--- src/rtl/jtcop_dispgate.sv ---
`default_nettype none
// ============================================================================
//  Module   : jtcop_dispgate
//  Purpose  : Display-bus access gate for the 68000 main CPU glue. CPU
//             accesses to display chips are held in a wait state until a
//             video blank, then for DLY cpu_cen ticks, before being granted.
//             Each of CH chip-select channels is either blank-gated or free.
//             An optional watchdog (TOUT) forces a grant, and a saturating
//             stall counter records how many clk cycles busy was high.
//  Ports    : clk, rstn (async, active low), cpu_cen, LHBL/LVBL (active-low
//             blanks), ch_cs/ch_free (per-channel select/mode), stat_clr
//             -> busy (wait request), grant (one-hot channel), tout_flag
//             (sticky forced grant), stall_cnt (saturating busy cycles)
//  Revision : 1.0  initial release
// ============================================================================
module jtcop_dispgate #(
  parameter int CH   = 4,
  parameter int DLYW = 2,
  parameter int DLY  = 3,
  parameter int TOW  = 16,
  parameter int TOUT = 0
) (
  input  logic          clk,
  input  logic          rstn,
  input  logic          cpu_cen,
  input  logic          LHBL,
  input  logic          LVBL,
  input  logic [CH-1:0] ch_cs,
  input  logic [CH-1:0] ch_free,
  input  logic          stat_clr,
  output logic          busy,
  output logic [CH-1:0] grant,
  output logic          tout_flag,
  output logic [15:0]   stall_cnt
);

  localparam logic [DLYW-1:0] DLY_LOAD = DLYW'(DLY);
  localparam logic [TOW-1:0]  TO_LAST  = TOW'((TOUT > 0) ? (TOUT - 1) : 0);

  typedef enum logic [1:0] {
    ST_IDLE  = 2'd0,
    ST_WAIT  = 2'd1,
    ST_DELAY = 2'd2,
    ST_DONE  = 2'd3
  } state_t;

  state_t          state, state_nx;
  logic            cs_l;
  logic [CH-1:0]   sel_oh, sel_nx;
  logic [DLYW-1:0] cnt, cnt_nx;
  logic [TOW-1:0]  tocnt, tocnt_nx;
  logic            busy_nx;
  logic [CH-1:0]   grant_nx;
  logic            tout_set;

  logic            cs_any, blank, start;
  logic [CH-1:0]   low_bit;

  assign cs_any  = |ch_cs;
  assign blank   = ~LHBL | ~LVBL;
  assign start   = cs_any & ~cs_l;
  // Two's-complement trick isolates the lowest set chip select, so when
  // several selects are active the lowest index wins without a priority loop.
  assign low_bit = ch_cs & (~ch_cs + CH'(1));

  always_comb begin
    state_nx = state;
    busy_nx  = busy;
    grant_nx = grant;
    sel_nx   = sel_oh;
    cnt_nx   = cnt;
    tocnt_nx = tocnt;
    tout_set = 1'b0;
    if (!cs_any) begin
      // Losing the chip select aborts whatever is in flight.
      state_nx = ST_IDLE;
      busy_nx  = 1'b0;
      grant_nx = '0;
    end else begin
      case (state)
        ST_IDLE: begin
          if (start) begin
            sel_nx = low_bit;
            if (|(low_bit & ch_free)) begin
              grant_nx = low_bit;
              state_nx = ST_DONE;
            end else begin
              busy_nx  = 1'b1;
              grant_nx = '0;
              tocnt_nx = '0;
              state_nx = ST_WAIT;
            end
          end
        end
        ST_WAIT: begin
          // Blank is tested first so a coincident timeout never flags.
          if (blank) begin
            cnt_nx   = DLY_LOAD;
            state_nx = ST_DELAY;
          end else if (TOUT != 0) begin
            if (tocnt == TO_LAST) begin
              tout_set = 1'b1;
              cnt_nx   = DLY_LOAD;
              state_nx = ST_DELAY;
            end else begin
              tocnt_nx = tocnt + TOW'(1);
            end
          end
        end
        ST_DELAY: begin
          // Committed: blank may drop here without affecting completion.
          if (cnt == '0) begin
            busy_nx  = 1'b0;
            grant_nx = sel_oh;
            state_nx = ST_DONE;
          end else if (cpu_cen) begin
            cnt_nx = cnt - DLYW'(1);
          end
        end
        default: begin
          // ST_DONE holds the grant; the abort path above releases it.
        end
      endcase
    end
  end

  always_ff @(posedge clk or negedge rstn) begin
    if (!rstn) begin
      state  <= ST_IDLE;
      cs_l   <= 1'b0;
      sel_oh <= '0;
      cnt    <= '0;
      tocnt  <= '0;
      busy   <= 1'b0;
      grant  <= '0;
    end else begin
      state  <= state_nx;
      cs_l   <= cs_any;
      sel_oh <= sel_nx;
      cnt    <= cnt_nx;
      tocnt  <= tocnt_nx;
      busy   <= busy_nx;
      grant  <= grant_nx;
    end
  end

  always_ff @(posedge clk or negedge rstn) begin
    if (!rstn) begin
      tout_flag <= 1'b0;
      stall_cnt <= '0;
    end else if (stat_clr) begin
      tout_flag <= 1'b0;
      stall_cnt <= '0;
    end else begin
      if (tout_set) tout_flag <= 1'b1;
      if (busy && stall_cnt != 16'hFFFF) stall_cnt <= stall_cnt + 16'd1;
    end
  end

endmodule
`default_nettype wire

--- config.mk ---
export PLATFORM = ihp-sg13g2
export DESIGN_NAME = jtcop_dispgate
export DESIGN_NICKNAME = d
export VERILOG_FILES = /design/src/rtl/jtcop_dispgate.sv
export SDC_FILE = /design/constraint.sdc
export NUM_CORES = 1
export LEC_CHECK = 0
export BUFFER_PORTS_ARGS = -buffer_cell sg13g2_buf_2
export CAP_MARGIN = 10
export CORE_ASPECT_RATIO = 0.75
export CORE_MARGIN = 22
export CORE_UTILIZATION = 32
export CTS_CLUSTER_DIAMETER = 80
export DETAILED_ROUTE_END_ITERATION = 8
export SYNTH_ARGS = -nofsm -noshare
export SYNTH_HDL_FRONTEND = slang
export SYNTH_SLANG_ARGS = --single-unit
--- constraint.sdc ---
create_clock -name clk -period 1.3 [get_ports clk]
set_input_delay 0 -clock clk [delete_from_list [all_inputs] [get_ports clk]]
set_output_delay 0 -clock clk [all_outputs]
set_load 0.01 [all_outputs]
-- Yosys cells after proc, flatten, opt, wreduce, memory -nomap -nowiden
Index checks and enable logic that the tools add are counted.
- reductions and logical operators: 12
- equal/unequal tests: 12
- add/subtract/negate cells: 3
- multiplexer cells: 23
- bitwise operators: 8
- operator list (kind ; number):
    $mux 16 ; 2
    $add 16x1->16 const B ; 1
    $mux 2 ; 8
    $mux 4 ; 4
    $ne 16x16->1 const B ; 1
    $ne 3x3->1 const B ; 4
    $and 4x4->4 ; 2
    $pmux 4 s2 ; 1
    $reduce_and 4->1 ; 2
    $reduce_or 4->1 ; 2
    $ne 2x2->1 const B ; 3
    $pmux 2 s3 ; 1
    $reduce_and 3->1 ; 2
    $mux 1 ; 5
    $reduce_and 5->1 ; 1
    $add 4x1->4 const B ; 1
    $logic_not 2->1 ; 2
    $ne 4x1->1 const B ; 1
    $not 4->4 ; 1
    $pmux 2 s2 ; 1
    $reduce_bool 2->1 ; 2
    $ne 3x1->1 const B ; 1
    $not 1->1 ; 3
    $eq 2x1->1 const B ; 1
    6 further kinds ; 6
- logic and storage cells: 66
- bits of input ports: 14
- output and inout port bits: 22
- bits in registers: 31

-- Logic depth before layout (Yosys ltp)
Gate-level depths: netlist of run 1.
- depth in word-level cells: 9
- depth in mapped cells: 5
- depth with buffers taken out: 4

-- Worst setup path after synthesis of run 1
OpenSTA, ideal clock, no wires.
- path kind: flip-flop to flip-flop
- from: register stall_cnt[9]
- to: register stall_cnt[14]
- data required time: 1.174 ns
- library setup time: 0.126 ns
- clock period less this slack: 1.048 ns
- arrival time: 0.922 ns
- buffers on the path: 0
- cell stages (with the launch flop): 5
- setup slack: 0.252 ns
- cells stage by stage: dfrbpq_1 -> nand4_1 -> nor4_2 -> and4_1 -> nor3_1
- cells in the longest elaborated chain, start to end: 3
- elaborated cells on any way between the ends: 6
- classes of those cells: 1 x add/sub; 1 x eq/ne; 2 x mux; 2 x reduce/logical
- RTL lines (item ; RTL line ; text):
    start, declared ; 34 ; output logic [15:0] stall_cnt
    start signal, assigned ; 156 ; if (busy && stall_cnt != 16'hFFFF) stall_cnt <= stall_cnt + 16'd1;
    $add 16x1->16 or $ne 16x16->1 (tied branches) ; 156 ;
    $mux 16 or $logic_and 1x1->1 (tied branches) ; 156 ;
    $mux 16 or $reduce_bool 2->1 (tied branches) ; n/a ;
Parallel ways exist; a longest one is shown, timed or not. The select of a mux whose other input is x is not followed.
A chain may end at the register's enable or synchronous reset.

-- Worst setup path in the final report of run 1
- from: register stall_cnt[8]
- to: register stall_cnt[14]
The elaborated chain is that of the path after synthesis.

==> results of run 1 <==
routing by layer:
layer | vias up | global-route usage | part of all wire
Metal5 | - | 0 | 0
Metal4 | 0 | 0 | 0.021
Metal3 | 20 | 0.0736 | 0.45
Metal2 | 645 | 0.113 | 0.53
Metal1 | 815 | - | -
flip-flops by register name, indices dropped and copies added (netlist names):
signal	cells
busy	1
cnt	2
cs_l	1
grant	4
sel_oh	4
stall_cnt	16
state	2
final cells by class:
| type | count | area (µm²) |
|---|---|---|
| clock inverter | 2 | 10.9 |
| tie | 1 | 7.26 |
| sequential | 30 | 1470 |
| fill | 606 | 5710 |
| multi-input combinational | 144 | 1440 |
| clock buffer | 9 | 131 |
| inverter | 9 | 49.0 |
| timing repair buffer | 49 | 445 |
critical path: stages, from the launching register on:
cell	delay, ns
dfrbpq_1	0.22
nand4_1	0.26
nor4_2	0.31
and4_1	0.22
nor3_1	0.03
timing repair:
item                       4_1_cts  5_1_grt
setup endpoints to repair        0        4
hold endpoints to repair         3        0
hold buffers                     3        0
resized for setup                0        1
placed cells by master (no fill, tap or decap), types with 5 or more instances in the layout:
master / count
buf_4: 9
nor2_1: 13
buf_2: 34
o21ai_1: 10
a21oi_1: 26
dfrbpq_1: 30
nand3_1: 11
nand2_1: 13
buf_1: 12
nor3_1: 16
nand3b_1: 5
and2_1: 6
inv_1: 11
nor2b_1: 8
mux2_1: 6
power breakdown:
part / total (mW) / internal [mW] / switching (mW)
registers: 1.50 / 1.43 / 0.0710
clock network: 0.481 / 0.257 / 0.224
logic: 0.398 / 0.182 / 0.217
total: 2.38 / 1.87 / 0.512
how the worst max path moves through the flow:
stage | end | slack, ns | cells past startpoint
final | stall_cnt[14] | 0.13 | 4
after global routing | stall_cnt[15] | 0.03 | 4
after CTS | stall_cnt[3] | 0.06 | 4
after detailed placement | stall_cnt[3] | 0.05 | 4
after global placement | stall_cnt[3] | 0.13 | 4
after floorplan | stall_cnt[14] | 0.25 | 4
cell families (layout without fill, tap and decap cells):
kind of cell	Yosys count	in the layout	synth area share
simple gates	98	98	0.312
compound gates	40	40	0.127
flops	30	30	0.490
buf+inv	15	69	0.0321
mux	6	6	0.0363
other cells	1	1	0.00242
per-stage QoR:
step / worst slack, ns / cells / hold slack, ns
after floorplan: 0.252 / 190 / 0.0970
after global placement: 0.134 / 230 / 0.196
after detailed placement: 0.0521 / 230 / 0.193
after CTS: 0.0609 / 244 / 0.00972
after global routing: 0.0301 / 244 / 0.0148
final: 0.127 / 244 / 0.0203
==> results_dict.tcl, run 1 <==
set metrics [dict create \
    status "completed" \
    leakage_nw 368 \
    clk_pin_slew_ns 0.04 \
    wl_metal4_um 128 \
    crit_path_start "stall_cnt[8]" \
    die_h_um 128 \
    synth.most_common_cell "dfrbpq_1" \
    htree_levels 3 \
    cts_setup_buffers 0 \
    initial_utilization 0.324 \
    ys_seq_area_frac 0.490 \
    numCtsBuffers 9 \
    cts_tree "built" \
    die-width_um 156 \
    dp.final_hpwl_um 4750 \
    worstSetupPathType "reg2reg" \
    drtIter0Drc 55 \
    yosys-top-cells-count "dfrbpq_1, a21oi_1, nor3_1" \
    synth_warnings 1 \
    end_kind "flip-flop" \
    r2r_slack_ns 0.13 \
    reg2reg_to "stall_cnt[14]" \
    cts_num_sinks 30 \
    cts_root_buf "buf_4" \
    synth_top_area_share 0.490 \
    reg2reg_depth 4 \
    cellPowerDensity_nw_per_um2 671 \
    totalWireLength_um 6140 \
    min_path_type "in2reg" \
    finalMaxSlewViolations 0 \
    antenna_found_initial 0 \
    p_total_mw 2.38 \
    clk_latency_ns 0.22 \
    finalNetCount 258 \
    max_cap_viol_count 0 \
    drv_fanout 0 \
    dr.pass1.iters 4 \
    peakVddDrop_mv 3.83 \
    min-delay-start "ch_cs[0]" \
    synth_nets 204 \
    final_area_um2 3550 \
    tightest_slew_ns 0.364 \
    grt_pass1_wl_um 9910 \
    grt_pass1_vias 1615 \
    gp_congestion 0.471 \
    hold_depth 2 \
    worstPathArrival_ns 1.27 \
    finClkSkew_ns 0.00436 \
    setup_viol 0 \
    min_period_ns 1.17 \
    hold_viol 0 \
    fin_util 0.383 \
    top_level_ports 36 \
    antennaDiodeCount 0 \
    rsz0062_at_grt "no" \
    die-area_um2 19900 \
    synth_cells 190 \
    num_vias 1480 \
    globalRouteOverflowTotal 0 \
    final.setup.tns_ns 0 \
    synth.avg_cell_area_um2 15.8 \
    timing.rr.start "stall_cnt[8]" \
    synth_area_um2 3000 \
    startpoint_type "flip-flop" \
    portBuffers 34 \
    area_delta_synth_final_pct 18.3 \
    cp_max_fo 6 \
    synth_cell_types 28 \
    ys_top_cells_by_area "dfrbpq_1, a21oi_1, nor3_1" \
    grt_util_all_layers 0.0453 \
    dpl_cell_area_um2 3350 \
    fin_crit_sh 0.902 \
    drc_errors 0 \
    whs_endpoint "sel_oh[0]" \
    timing.fmax_ghz 0.852 \
    drtAntennaViolNets 0 \
    grt_max_degree 9 \
    core_um2 9260 \
    tap_cells 0 \
    ys_ff_latch 30 \
    wl_per_cell_um 25.1 \
    dr_wl_metal3_um 2770 \
    vias_per_cell 6.07 \
    wl_metal2_um 3240 \
    drive_gt1_frac 0.193 \
    rows 22 \
    ys.flop_type "dfrbpq_1" \
    cts_buffer_depth 2 \
    synth_top_area_cell "dfrbpq_1" \
    max-slew-margin-rel 0.855 \
    cp.required_ns 1.40 \
]
(Power assumes the default switching activity.)
==> inputs of run 2 (changes only) <==
--- a/config.mk
+++ b/config.mk
@@ -7,7 +7,6 @@
 export LEC_CHECK = 0
 export BUFFER_PORTS_ARGS = -buffer_cell sg13g2_buf_2
 export CAP_MARGIN = 10
-export CORE_ASPECT_RATIO = 0.75
 export CORE_MARGIN = 22
 export CORE_UTILIZATION = 32
 export CTS_CLUSTER_DIAMETER = 80
==> results_dict.tcl, run 2 (synthesized netlist as in run 1, its figures left out) <==
set metrics [dict create \
    antennaDiodeCount 0 \
    grt_pass1_vias 1568 \
    fin_util 0.394 \
    min_period_ns 1.18 \
    cts_tree "built" \
    tightest_slew_ns 0.288 \
    setup_viol 0 \
    cts_root_buf "buf_4" \
    gp_congestion 0.509 \
    max_cap_viol_count 0 \
    final.setup.tns_ns 0 \
    end_kind "flip-flop" \
    area_delta_synth_final_pct 19.9 \
    die-width_um 141 \
    die_h_um 141 \
    fin_crit_sh 0.905 \
    final_cell_mix "buf_2, dfrbpq_1, a21oi_1" \
    mostFrequentLayoutCell "buf_2" \
    finalNetCount 263 \
    finClkSkew_ns 0.00234 \
    reg_top3 "stall_cnt (16), grant (4), sel_oh (4)" \
    dp.final_hpwl_um 4610 \
    worstPathArrival_ns 1.28 \
    finalMaxSlewViolations 0 \
    portBuffers 34 \
    cpMaxStageDelayCell "nor4_2" \
    grt_max_degree 9 \
    worstSetupPathType "reg2reg" \
    dr.pass1.iters 4 \
    die-area_um2 19800 \
    crit_path_max_incr_delay_ns 0.32 \
    drc_errors 0 \
    grt_pass1_wl_um 9740 \
    numCtsBuffers 9 \
    drive_gt1_frac 0.193 \
    drv_fanout 0 \
    status "completed" \
    rsz0062_at_grt "no" \
    drtIter0Drc 120 \
    initial_utilization 0.329 \
    wl_per_cell_um 24.2 \
    cts_num_sinks 30 \
    vias_per_cell 6.10 \
    grt_util_all_layers 0.0449 \
    cellPowerDensity_nw_per_um2 657 \
    globalRouteOverflowTotal 0 \
    htree_levels 3 \
    cp.required_ns 1.40 \
    clk_latency_ns 0.22 \
    num_vias 1519 \
    peakVddDrop_mv 3.04 \
    top_level_ports 36 \
    rows 25 \
    clk_pin_slew_ns 0.04 \
    tap_cells 0 \
    largest_register_ffs 16 \
    hold_viol 0 \
    antenna_found_initial 0 \
    path_cells "nand3_1 > nor4_2 > and4_1 > nor3_1" \
    totalWireLength_um 6020 \
    core_um2 9120 \
    startpoint_type "flip-flop" \
    cts_buffer_depth 2 \
    timing.fmax_ghz 0.850 \
    min_path_type "in2reg" \
    drtAntennaViolNets 0 \
    regMostFlops "stall_cnt" \
    cp_max_fo 7 \
    max-slew-margin-rel 0.885 \
    leakage_nw 357 \
]
## run 2: changes by cell type in the layout (fill, tap and decap cells not counted)
cell,previous run,this run
dlygate4sd3_1,3,4
buf_1,12,15
buf_2,34,35
## run 2: layer usage
layer | track usage | vias to the layer above | share of wire | wire length, µm
Metal5 | 0 | - | 0 | 0
Metal1 | - | 824 | - | -
Metal3 | 0.0719 | 17 | 0.46 | 2780
Metal2 | 0.113 | 678 | 0.51 | 3100
Metal4 | 0 | 0 | 0.024 | 142
## run 2: final timing paths
path                                   start       endpoint  slack (ns)  depth (start not counted)
worst max-delay path            stall_cnt[0]  stall_cnt[14]        0.12                          4
worst min register to register     sel_oh[3]      sel_oh[3]        0.29                          2
worst min-delay path                ch_cs[0]      sel_oh[0]        0.02                          2
max in group asynchronous               rstn   stall_cnt[5]        0.65                          3
worst max register to register  stall_cnt[0]  stall_cnt[14]        0.12                          4
min in group asynchronous               rstn           busy        0.35                          2
## run 2: critical path, delay by kind of cell, from the launching register on
kind,cells,cell delay [ns]
flip-flops,1,0.25
AND/OR/NAND/NOR,4,0.81
## run 2: repair_timing
item | CTS | global route
hold endpoints to repair | 4 | 0
setup endpoints to repair | 0 | 3
resized for setup | 0 | 1
hold buffers | 4 | 0
setup buffers | 0 | 2
## run 2: final cells by class
type | instances | area [µm²]
tie cells | 1 | 7.26
inverters | 9 | 49.0
fillers | 595 | 5520
clock buffers | 9 | 131
flip-flops and latches | 30 | 1470
repair buffers | 54 | 492
multi-input cells | 144 | 1440
clock inverters | 2 | 10.9
## run 2: report_power, final
group	total, mW	switching (mW)	internal, mW
clock network	0.474	0.217	0.257
registers	1.49	0.0638	1.43
logic	0.396	0.212	0.184
total	2.36	0.493	1.87
## run 2: stage by stage
stage	area [µm²]	instances	setup WS (ns)	power (mW)	hold slack [ns]
after CTS	3570	247	0.0969	2.40	0.0125
final	3600	249	0.123	2.36	0.0233
after global routing	3600	249	0.0543	2.49	0.00874
after floorplan	3000	190	0.252	1.75	0.0970
after detailed placement	3360	232	0.123	1.91	0.170
after global placement	3360	232	0.108	1.91	0.172
